==> src/rtl/branch_pkg.sv <==
// Shared definitions for the branch-class execute sequencer.
// Latency: n/a (constants, encodings and layout helpers only).
// Backpressure: n/a.
// Contents: opcodes, FSM state codes, control-word layout, pc_fs/alu_fs
// encodings, the safe control word and ARM condition codes.
package branch_pkg;

  // Opcode fields, compared against the top bits of the instruction word
  localparam logic [5:0]  OP_B     = 6'b000101;       // I[31:26]
  localparam logic [5:0]  OP_BL    = 6'b100101;       // I[31:26]
  localparam logic [7:0]  OP_BCOND = 8'b01010100;     // I[31:24]
  localparam logic [7:0]  OP_CBZ   = 8'b10110100;     // I[31:24]
  localparam logic [7:0]  OP_CBNZ  = 8'b10110101;     // I[31:24]
  localparam logic [10:0] OP_BR    = 11'b11010110000; // I[31:21]

  // FSM state codes
  localparam logic [2:0] ST_IDLE = 3'd0;
  localparam logic [2:0] ST_LINK = 3'd1;
  localparam logic [2:0] ST_TEST = 3'd2;
  localparam logic [2:0] ST_JUMP = 3'd3;
  localparam logic [2:0] ST_SKIP = 3'd4;
  localparam logic [2:0] ST_JREG = 3'd5;
  localparam logic [2:0] ST_BAD  = 3'd6;

  // Program-counter function select
  localparam logic [1:0] PC_FS_HOLD = 2'b00;
  localparam logic [1:0] PC_FS_INC  = 2'b01; // PC + 4
  localparam logic [1:0] PC_FS_REL  = 2'b10; // PC + 4*K
  localparam logic [1:0] PC_FS_BUS  = 2'b11; // load from databus

  // ALU operation in alu_fs[4:2]; alu_fs[1] inverts B, alu_fs[0] inverts A
  localparam logic [2:0] ALU_OP_AND  = 3'd0;
  localparam logic [2:0] ALU_OP_OR   = 3'd1;
  localparam logic [2:0] ALU_OP_ADD  = 3'd2;
  localparam logic [2:0] ALU_OP_XOR  = 3'd3;
  localparam logic [2:0] ALU_OP_LSL  = 3'd4;
  localparam logic [2:0] ALU_OP_LSR  = 3'd5;
  localparam logic [2:0] ALU_OP_ZERO = 3'd6;
  localparam logic [4:0] ALU_FS_PASS_A = {ALU_OP_OR, 2'b00}; // A | K, with K held at 0
  localparam logic [4:0] ALU_FS_SAFE   = 5'b11111;

  // next_state field of the control word
  localparam logic [1:0] NS_FETCH = 2'b00;
  localparam logic [1:0] NS_EXEC  = 2'b11;

  // Control-word layout, LSB first. The three register fields sit between
  // rf_w and rf_b_en, so every offset above rf_da scales with the RF width.
  localparam int CW_FIXED_W       = 18;
  localparam int CW_ALU_FS_W      = 5;
  localparam int CW_PC_FS_W       = 2;
  localparam int CW_NS_W          = 2;
  localparam int CW_NS_OFS        = 0;
  localparam int CW_STATUS_LD_OFS = 2;
  localparam int CW_PC_IS_OFS     = 3;
  localparam int CW_PC_FS_OFS     = 4;
  localparam int CW_PC_EN_OFS     = 6;
  localparam int CW_RAM_W_OFS     = 7;
  localparam int CW_RAM_EN_OFS    = 8;
  localparam int CW_RF_W_OFS      = 9;
  localparam int CW_RF_DA_OFS     = 10;

  function automatic int cw_rf_sb_ofs(input int aw);   return CW_RF_DA_OFS + aw;         endfunction
  function automatic int cw_rf_sa_ofs(input int aw);   return CW_RF_DA_OFS + 2 * aw;     endfunction
  function automatic int cw_rf_b_en_ofs(input int aw); return CW_RF_DA_OFS + 3 * aw;     endfunction
  function automatic int cw_alu_fs_ofs(input int aw);  return CW_RF_DA_OFS + 3 * aw + 1; endfunction
  function automatic int cw_alu_bs_ofs(input int aw);  return CW_RF_DA_OFS + 3 * aw + 6; endfunction
  function automatic int cw_alu_en_ofs(input int aw);  return CW_RF_DA_OFS + 3 * aw + 7; endfunction

  // Idle control word at the default 5-bit register address width
  localparam logic [32:0] SAFE_CW = {1'b0, 1'b1, ALU_FS_SAFE, 1'b0,
                                     5'd31, 5'd31, 5'd31,
                                     1'b0, 1'b0, 1'b0, 1'b0,
                                     PC_FS_HOLD, 1'b0, 1'b0, NS_FETCH};

  // ARM condition codes
  localparam logic [3:0] COND_EQ = 4'd0;
  localparam logic [3:0] COND_NE = 4'd1;
  localparam logic [3:0] COND_CS = 4'd2;
  localparam logic [3:0] COND_CC = 4'd3;
  localparam logic [3:0] COND_MI = 4'd4;
  localparam logic [3:0] COND_PL = 4'd5;
  localparam logic [3:0] COND_VS = 4'd6;
  localparam logic [3:0] COND_VC = 4'd7;
  localparam logic [3:0] COND_HI = 4'd8;
  localparam logic [3:0] COND_LS = 4'd9;
  localparam logic [3:0] COND_GE = 4'd10;
  localparam logic [3:0] COND_LT = 4'd11;
  localparam logic [3:0] COND_GT = 4'd12;
  localparam logic [3:0] COND_LE = 4'd13;
  localparam logic [3:0] COND_AL = 4'd14;
  localparam logic [3:0] COND_NV = 4'd15;

endpackage

==> src/rtl/branch_cond_eval.sv <==
// Evaluates an ARM condition code against the stored NZCV flags.
// Latency: combinational.
// Backpressure: none.
// Ports: cond[3:0] condition code, flags[3:0] {V,C,N,Z}, taken result.
module branch_cond_eval
  import branch_pkg::*;
(
  input  logic [3:0] cond,
  input  logic [3:0] flags,
  output logic       taken
);

  logic z, n, c, v;

  always_comb begin
    z = flags[0];
    n = flags[1];
    c = flags[2];
    v = flags[3];
    taken = 1'b1;
    case (cond)
      COND_EQ: taken = z;
      COND_NE: taken = ~z;
      COND_CS: taken = c;
      COND_CC: taken = ~c;
      COND_MI: taken = n;
      COND_PL: taken = ~n;
      COND_VS: taken = v;
      COND_VC: taken = ~v;
      COND_HI: taken = c & ~z;
      COND_LS: taken = ~(c & ~z);
      COND_GE: taken = (n == v);
      COND_LT: taken = (n != v);
      COND_GT: taken = ~z & (n == v);
      COND_LE: taken = ~(~z & (n == v));
      COND_AL, COND_NV: taken = 1'b1;
      default: taken = 1'b1;
    endcase
  end

endmodule

==> src/rtl/branch_sequencer.sv <==
// Multi-cycle execute-stage sequencer for B, BL, B.cond, CBZ, CBNZ and BR.
// Latency: start to done 1 cycle (B, B.cond, BR, illegal) or 2 cycles (BL, CBZ/CBNZ).
// Backpressure: none; start is only accepted in IDLE, requester waits for busy=0.
// Ports: clock/reset_n; start + I (instruction) + status {alu_zero,V,C,N,Z} in;
// busy, done, illegal strobes and the control word cw + constant K out.
module branch_sequencer
  import branch_pkg::*;
#(
  parameter int DATA_W   = 64,
  parameter int RF_AW    = 5,
  parameter int LINK_REG = 30,
  parameter int ZERO_REG = 31
) (
  input  logic                            clock,
  input  logic                            reset_n,
  input  logic                            start,
  input  logic [31:0]                     I,
  input  logic [4:0]                      status,
  output logic                            busy,
  output logic                            done,
  output logic                            illegal,
  output logic [CW_FIXED_W+3*RF_AW-1:0]   cw,
  output logic [DATA_W-1:0]               K
);

  localparam logic [RF_AW-1:0] ZERO_IDX = RF_AW'(ZERO_REG);
  localparam logic [RF_AW-1:0] LINK_IDX = RF_AW'(LINK_REG);

  localparam int RF_SB_OFS   = cw_rf_sb_ofs(RF_AW);
  localparam int RF_SA_OFS   = cw_rf_sa_ofs(RF_AW);
  localparam int RF_B_EN_OFS = cw_rf_b_en_ofs(RF_AW);
  localparam int ALU_FS_OFS  = cw_alu_fs_ofs(RF_AW);
  localparam int ALU_BS_OFS  = cw_alu_bs_ofs(RF_AW);
  localparam int ALU_EN_OFS  = cw_alu_en_ofs(RF_AW);

  logic [2:0]  state_q, state_d;
  logic [31:0] ir_q, ir_d;
  logic        cond_taken;

  // Condition is judged against the flags present in the start cycle
  branch_cond_eval u_cond (
    .cond  (I[3:0]),
    .flags (status[3:0]),
    .taken (cond_taken)
  );

  always_comb begin
    state_d = state_q;
    ir_d    = ir_q;
    case (state_q)
      ST_IDLE: begin
        if (start) begin
          ir_d = I;
          if (I[31:26] == OP_B)                                 state_d = ST_JUMP;
          else if (I[31:26] == OP_BL)                           state_d = ST_LINK;
          else if (I[31:24] == OP_BCOND)                        state_d = cond_taken ? ST_JUMP : ST_SKIP;
          else if (I[31:24] == OP_CBZ || I[31:24] == OP_CBNZ)   state_d = ST_TEST;
          else if (I[31:21] == OP_BR)                           state_d = ST_JREG;
          else                                                  state_d = ST_BAD;
        end
      end
      ST_LINK: state_d = ST_JUMP;
      // status[4] reflects the register read issued during this cycle
      ST_TEST: begin
        if ((ir_q[31:24] == OP_CBZ) == status[4]) state_d = ST_JUMP;
        else                                      state_d = ST_SKIP;
      end
      default: state_d = ST_IDLE;
    endcase
  end

  always_ff @(posedge clock or negedge reset_n) begin
    if (!reset_n) begin
      state_q <= ST_IDLE;
      ir_q    <= '0;
    end else begin
      state_q <= state_d;
      ir_q    <= ir_d;
    end
  end

  // Moore output decode: fields start from the safe word and each state
  // overrides only what it drives.
  logic             alu_en, alu_bs, rf_b_en, rf_w, ram_en, ram_w, pc_en, pc_is, status_ld;
  logic [4:0]       alu_fs;
  logic [RF_AW-1:0] rf_sa, rf_sb, rf_da;
  logic [1:0]       pc_fs, next_st;
  logic             imm26_form;

  always_comb begin
    alu_en     = 1'b0;
    alu_bs     = 1'b1;
    alu_fs     = ALU_FS_SAFE;
    rf_b_en    = 1'b0;
    rf_sa      = ZERO_IDX;
    rf_sb      = ZERO_IDX;
    rf_da      = ZERO_IDX;
    rf_w       = 1'b0;
    ram_en     = 1'b0;
    ram_w      = 1'b0;
    pc_en      = 1'b0;
    pc_fs      = PC_FS_HOLD;
    pc_is      = 1'b0;
    status_ld  = 1'b0;
    next_st    = NS_FETCH;
    K          = '0;
    imm26_form = (ir_q[31:26] == OP_B) || (ir_q[31:26] == OP_BL);
    case (state_q)
      // PC+4 is put on the bus and written to the link register
      ST_LINK: begin
        pc_en   = 1'b1;
        rf_da   = LINK_IDX;
        rf_w    = 1'b1;
        next_st = NS_EXEC;
      end
      ST_TEST: begin
        rf_sa   = RF_AW'(ir_q[4:0]);
        alu_fs  = ALU_FS_PASS_A;
        next_st = NS_EXEC;
      end
      ST_JUMP: begin
        pc_fs = PC_FS_REL;
        if (imm26_form) K = {{(DATA_W-26){ir_q[25]}}, ir_q[25:0]};
        else            K = {{(DATA_W-19){ir_q[23]}}, ir_q[23:5]};
      end
      ST_SKIP: pc_fs = PC_FS_INC;
      ST_JREG: begin
        rf_sa  = RF_AW'(ir_q[9:5]);
        alu_en = 1'b1;
        alu_fs = ALU_FS_PASS_A;
        pc_fs  = PC_FS_BUS;
      end
      default: ;
    endcase
  end

  always_comb begin
    cw = '0;
    cw[ALU_EN_OFS]                       = alu_en;
    cw[ALU_BS_OFS]                       = alu_bs;
    cw[ALU_FS_OFS +: CW_ALU_FS_W]        = alu_fs;
    cw[RF_B_EN_OFS]                      = rf_b_en;
    cw[RF_SA_OFS +: RF_AW]               = rf_sa;
    cw[RF_SB_OFS +: RF_AW]               = rf_sb;
    cw[CW_RF_DA_OFS +: RF_AW]            = rf_da;
    cw[CW_RF_W_OFS]                      = rf_w;
    cw[CW_RAM_EN_OFS]                    = ram_en;
    cw[CW_RAM_W_OFS]                     = ram_w;
    cw[CW_PC_EN_OFS]                     = pc_en;
    cw[CW_PC_FS_OFS +: CW_PC_FS_W]       = pc_fs;
    cw[CW_PC_IS_OFS]                     = pc_is;
    cw[CW_STATUS_LD_OFS]                 = status_ld;
    cw[CW_NS_OFS +: CW_NS_W]             = next_st;
  end

  assign busy    = (state_q != ST_IDLE);
  assign done    = (state_q == ST_JUMP) || (state_q == ST_SKIP) ||
                   (state_q == ST_JREG) || (state_q == ST_BAD);
  assign illegal = (state_q == ST_BAD);

endmodule

==> config.mk <==
export PLATFORM = asap7
export DESIGN_NAME = branch_sequencer
export DESIGN_NICKNAME = d
export VERILOG_FILES = /design/src/rtl/branch_pkg.sv /design/src/rtl/branch_cond_eval.sv /design/src/rtl/branch_sequencer.sv
export SDC_FILE = /design/constraint.sdc
export NUM_CORES = 1
export LEC_CHECK = 0
export ABC_AREA = 1
export BUFFER_PORTS_ARGS = -buffer_cell BUFx2_ASAP7_75t_R
export CORE_MARGIN = 2
export CORE_UTILIZATION = 54
export CORNER = TC
export CTS_CLUSTER_SIZE = 24
export DETAILED_ROUTE_END_ITERATION = 8
export PLACE_DENSITY = 0.93
export SLEW_MARGIN = 20
export SYNTH_ARGS = -nofsm -noshare
export SYNTH_HDL_FRONTEND = slang
export SYNTH_SLANG_ARGS = --single-unit
==> constraint.sdc <==
# times in ps, capacitances in fF
create_clock -name clock -period 830 [get_ports clock]
set_clock_uncertainty 20 [all_clocks]
set_input_delay 41.5 -clock clock [delete_from_list [all_inputs] [get_ports clock]]
set_output_delay 41.5 -clock clock [all_outputs]
set_load 1 [all_outputs]
==> metrics.cfg, run 1 <==
[setup_path]
crit_path_frequent_cell = BUFx6f
worstPathArrival_ps = 386
end_kind = primary output
crit-reg2reg-launch = state_q[2]
rr_worst_depth = 6
setup.worst_path.class = reg2out
crit_chain = NOR2x1 > AND4x2 > OR2x2 > AOI21x1 > BUFx6f > BUFx6f > BUFx2
cp-start-kind = flop
cp_slowest_stage_delay_ps = 77
required_ps = 769
crit_path_max_fanout = 25
r2r_slack_ps = 451
rr_endpoint = ir_q[8]
cp_slowest_cell = AND4x2

[placed_design]
gp_congestion = 0.560
post-place-ws_ps = 418
portBuffers = 123
hpwl_um = 898
placed_area_um2 = 49.0

[timing]
rsz0062_at_grt = no
hold_violations = 0
finalSetupViolCount = 0
max_slew_margin_pct = 52.1
finalSetupTns_ps = 0
slew_viol_final = 0
max_freq_mhz = 2230
tightest_slew_ps = 153
worst_slack_ps = 382
timing.final.crit_share_pct = 54.0
finalCriticalPeriod_ps = 448

[layout]
final_area_um2 = 53.1
antennaDiodeCount = 0
drive_gt1_share_pct = 45.0
area_growth_pct = 24.4
num-nets-final = 535

[global_route]
grt_pass1_wl_um = 1690
grt_max_degree = 59
grt_pass1_vias = 3233
overflow = 0
grt_usage_pct = 7.81

[cts]
path_clk_slew_ps = 35
cts-root-buf = BUFx2
clk_latency_ps = 53
htreeDepth = 2
cts_buffer_depth = 2
cts_buffers = 5
cts_tree = built
clock_sinks = 35
post_cts_resize_count = 0

[routing]
wl_per_cell_um = 2.02
drt_iter0_markers = 117
drc = 0
via_count = 3506
wl_m2_um = 345
wl_m4_um = 130
finalWirelength_um = 1130
via_per_inst = 6.26
firstDrtPassIters = 4
detail-route-antenna-nets = 0
m3WireLength_um = 554

[die]
pin_count = 140
die_width_um = 12.9
start_util_pct = 56.2
dieArea_um2 = 166
fp.coreArea_um2 = 76.0
die_y_um = 12.9
rows = 32

[logic_synthesis]
synth_xor_area_share_pct = 0.751
yosysMostFrequentCell = BUFx2
synthArstFlopShare_pct = 100
synth_common_cells = BUFx2, NAND2x1, AO21x1, DFFASRHQNx1, AOI21x1
yosys-top-cells-area = DFFASRHQNx1, BUFx2, AOI21x1, NAND2x1, AO21x1
ys_seq_elements = 35
synth_compound_area_share_pct = 25.4
synth_adder_area_share_pct = 0
avgSynthCellArea_um2 = 0.118
synth_comb_area_leader = compound AO/OA/AOI/OAI gates
yosysSeqAreaShare_pct = 31.1
synthFlopType = DFFASRHQNx1
synthSimpleGateAreaFrac_pct = 22.6
ys_warn_count = 1
synth_cells = 361
synth_top_area_cell = DFFASRHQNx1
synth_top_area_share_pct = 31.1
yosysUniqueCellTypes = 34
synth_area_um2 = 42.7

[hold_path]
min_from = I[27]
hold_class = in2reg
hold-path-cell-count = 4
min_to = ir_q[27]

[power]
ir_drop_v = 0.00174
total_power_uw = 327
power.density_nw_per_um2 = 6150
p_leak_nw = 43.0

[run_status]
status = finished, final reports clean

[run]
maxCapViolations = 0

==> logic make-up after synthesis <==
group	Yosys count
buf+inv	120
compound gates	105
simple gates	97
flops	35
xor+xnor	2
other cells	2
==> through the flow <==
step	std cells	hold slack, ps	util (%)
after floorplan	410	0.337	-
after global placement	515	48.8	64.4
after detailed placement	515	48.9	64.4
after CTS	549	0.412	68.2
final	560	2.20	69.9
after global routing	560	-0.0281	69.9
==> sequential cells by signal, indices dropped and copies added (netlist names) <==
signal   flops
ir_q        32
state_q      3
==> layer usage <==
metal	share of wire (%)	vias to the layer above	GRT usage, %
M1	-	1314	-
M2	31	1797	15.2
M3	49	295	16.5
M4	12	98	3.06
M5	8.8	2	3.09
M6	0	0	0
M7	0	-	0
==> report_power, final <==
group	total (mW)	switching, mW	internal (mW)
Sequential	0.110	0.0249	0.0854
Combinational	0.178	0.0943	0.0838
Clock	0.0386	0.0174	0.0212
==> worst max path at each step <==
stage                     slack (ps)  depth (start not counted)  endpoint       start
final                            382                          7     K[48]    ir_q[26]
after detailed placement         418                          5     K[51]  state_q[1]
after global placement           428                          5     K[41]    ir_q[26]
after floorplan                  455                          6     K[26]    ir_q[26]
after global routing             368                          7     K[29]    ir_q[26]
after CTS                        355                          5     K[61]  state_q[1]
==> cells in the final DEF (no fill, tap or decap), types with 3 or more instances in the layout <==
master	netlist	layout
AND2x2	3	3
AND3x1	13	13
AO21x1	35	35
AOI21x1	34	34
BUFx10	0	3
BUFx2	69	161
DFFASRHQNx1	35	35
INVx1	29	29
INVx2	6	6
NAND2x1	38	38
NAND2x2	4	4
NOR2x1	17	17
NOR2x2	4	4
NOR3x1	3	3
OA21x2	26	26
OAI21x1	10	10
OR2x2	4	4
TIEHIx1	1	46
TIELOx1	1	5
==> final cells by class <==
class | instances | area [µm²]
well taps | 64 | 1.87
flip-flops and latches | 35 | 13.3
multi-input cells | 204 | 20.8
fillers | 391 | 22.9
clock buffers | 8 | 0.977
inverters | 38 | 1.85
tie cells | 51 | 2.23
repair buffers | 160 | 12.1
==> critical path, delay by kind of cell, from the launching register on <==
family / cells / cell delay, ps
AO/OA/AOI/OAI: 1 / 19
buffers and inverters: 3 / 81
flip-flops: 1 / 72
AND/OR/NAND/NOR: 3 / 152
==> repair_timing <==
item | CTS | global route
setup buffers | 0 | 0
hold buffers | 26 | 7
endpoints found under the hold margin | 60 | 7
(Power assumes the default switching activity.)
==> run 2: changes to the inputs <==
--- a/config.mk
+++ b/config.mk
@@ -8,11 +8,11 @@
 export ABC_AREA = 1
 export BUFFER_PORTS_ARGS = -buffer_cell BUFx2_ASAP7_75t_R
 export CORE_MARGIN = 2
-export CORE_UTILIZATION = 54
+export CORE_UTILIZATION = 45
 export CORNER = TC
 export CTS_CLUSTER_SIZE = 24
 export DETAILED_ROUTE_END_ITERATION = 8
-export PLACE_DENSITY = 0.93
+export PLACE_DENSITY = 0.83
 export SLEW_MARGIN = 20
 export SYNTH_ARGS = -nofsm -noshare
 export SYNTH_HDL_FRONTEND = slang
==> constraint.sdc (replaced) <==
# times in ps, capacitances in fF
create_clock -name clock -period 370 [get_ports clock]
set_clock_uncertainty 20 [all_clocks]
set_input_delay 18.5 -clock clock [delete_from_list [all_inputs] [get_ports clock]]
set_output_delay 18.5 -clock clock [all_outputs]
set_load 1 [all_outputs]
==> run 2 against run 1 <==
Against the previous run:
- die area increased by 14%
- total power increased by 140%
- flip-flop and latch count unchanged
- final area increased by 9.6%
- first-iteration DRC count decreased by 50%
- sequential power increased by 120%
- final cell count increased by 14%
- critical endpoint is now K[8]
==> metrics.cfg, run 2 (synthesis gave the netlist of run 1 again) <==
[run_status]
status = finished, final reports clean

[global_route]
overflow = 0  ; unchanged
grt_max_degree = 40  ; -32%
grt_usage_pct = 7.33  ; -0.48 points
grt_pass1_vias = 3580  ; +11%
grt_pass1_wl_um = 1840  ; +8.6%

[cts]
cts_tree = built
clock_sinks = 35  ; unchanged
cts_buffer_depth = 2  ; unchanged
htreeDepth = 2  ; unchanged
cts_buffers = 5  ; unchanged
clk_latency_ps = 54  ; about the same
cts-root-buf = BUFx2
path_clk_slew_ps = 37  ; +2 ps

[layout]
most-common-layout-cells = BUFx2, TIEHIx1, NAND2x1
fin_cells = 637  ; +14%
reg_top3 = ir_q x32, state_q x3
largest_register = ir_q
largest_reg_flops = 32  ; unchanged
layout.cells.most_common = BUFx2
final_area_um2 = 58.2  ; +9.6%
sequential_cell_area_um2 = 13.3  ; unchanged
utilization_pct = 63.8  ; -6.1 points
num-nets-final = 606  ; +13%
multiInputGateArea_um2 = 20.9  ; +0.42%
nFillCells = 528  ; +35%
drive_gt1_share_pct = 52.0  ; +7.1 points
antennaDiodeCount = 0  ; unchanged
area_growth_pct = 36.4

[routing]
via_per_inst = 5.77  ; -7.9%
detail-route-antenna-nets = 0  ; unchanged
drc = 0  ; unchanged
finalWirelength_um = 1150  ; +1.9%
drt_iter0_markers = 58  ; -50%
wl_per_cell_um = 1.81  ; -10%
via_count = 3675  ; +4.8%
firstDrtPassIters = 4  ; unchanged

[die]
start_util_pct = 46.8  ; -9.4 points
dieArea_um2 = 189  ; +14%
fp.coreArea_um2 = 91.3  ; +20%
die_y_um = 13.7  ; +6.6%
pin_count = 140  ; unchanged
die_width_um = 13.7  ; +6.6%
rows = 35  ; +9.4%

[power]
p_leak_nw = 48.0  ; +12%
power.density_nw_per_um2 = 13300  ; +120%
ir_drop_v = 0.00523  ; +200%
total_power_uw = 775  ; +140%

[setup_path]
crit_path_start = state_q[0]
rr_endpoint = ir_q[12]
cp_slowest_cell = DFFASRHQNx1
cp_num_buf_inv = 4  ; +1
crit_end = K[8]
setup.worst_path.class = reg2out
required_ps = 332  ; -437 ps
crit_path_max_fanout = 23  ; -8.0%
cp-start-kind = flop
crit-reg2reg-launch = state_q[1]
end_kind = primary output
rr_worst_depth = 7  ; +1
cp_slowest_stage_delay_ps = 71  ; -6 ps
crit_chain = INVx1 > AND3x2 > INVx2 > BUFx4f > AO21x1 > AOI21x1 > BUFx2
cp_top_family = buffers and inverters
r2r_slack_ps = 61  ; -390 ps
worstPathArrival_ps = 317  ; -70 ps
cp.depth = 7  ; unchanged

[placed_design]
hpwl_um = 903  ; +0.58%
portBuffers = 123  ; unchanged
gp_congestion = 0.557  ; -0.55%
post-place-ws_ps = 62.8  ; -356 ps
dp_cells = 527  ; +2.3%
placed_area_um2 = 49.8  ; +1.7%

[timing]
tightest_slew_ps = 156  ; +2.54 ps
hold_violations = 0  ; unchanged
finalCriticalPeriod_ps = 355
slew_viol_final = 0  ; unchanged
max_slew_margin_pct = 51.3  ; -0.79 points
whs_ps = 7.67  ; +5.47 ps
timing.final.crit_share_pct = 96.0
worst_slack_ps = 14.9  ; -367 ps
finalSetupViolCount = 0  ; unchanged
max_freq_mhz = 2820
finalSetupTns_ps = 0  ; unchanged
rsz0062_at_grt = no

[run]
maxCapViolations = 0  ; unchanged

[hold_path]
min_from = status[4]
hold_class = in2reg

## run 2: cell types whose count changed in the layout (fill, tap and decap cells not counted), moves of 2 or more
cell    delta
BUFx10     -2
BUFx12     -2
BUFx2     +64
BUFx3      +7
INVx3      +2
## run 2: cell type report
cell class / count / area share [%]
inverter: 38 / 3.23
clock inverter: 2 / 0.300
tie: 51 / 3.83
sequential: 35 / 22.8
clock buffer: 6 / 0.976
timing repair buffer: 231 / 29.5
tap: 70 / 3.51
multi-input combinational: 204 / 35.9
## run 2: per-layer routing
layer,vias to the layer above,track usage (%),share of wire [%],wire length [µm]
M2,1870,14.2,32,369
M3,255,15.5,51,582
M6,0,0,0,0
M7,-,0,0,0
M1,1456,-,-,-
M5,0,3.20,7.6,88
M4,94,2.72,9.6,110
## run 2: worst min path at each step
stage	slack (ps)	endpoint	cells after the start
after floorplan	-23	ir_q[0]	0
after global placement	26	ir_q[9]	2
after detailed placement	26	ir_q[13]	2
after CTS	0.09	ir_q[25]	5
after global routing	6	state_q[2]	5
final	8	state_q[2]	5
## run 2: worst reg2reg max path, stage delays in order, from the launching register on
cell and delay (ps):
DFFASRHQNx1 73, BUFx3 25, AND3x1 33, NAND2x2 38
BUFx6f 44, NAND2x1 19, OA21x2 24, BUFx2 17
## run 2: timing repair
item,CTS,global route
setup endpoints to repair,39,59
hold endpoints to repair,70,1
setup buffers,0,5
hold buffers,96,1
gates resized for setup,1,5
## run 2: power by group
group          switching (mW)  internal (mW)  total [mW]
Clock                  0.0416         0.0279      0.0695
Sequential             0.0549          0.191       0.246
Combinational           0.224          0.234       0.459
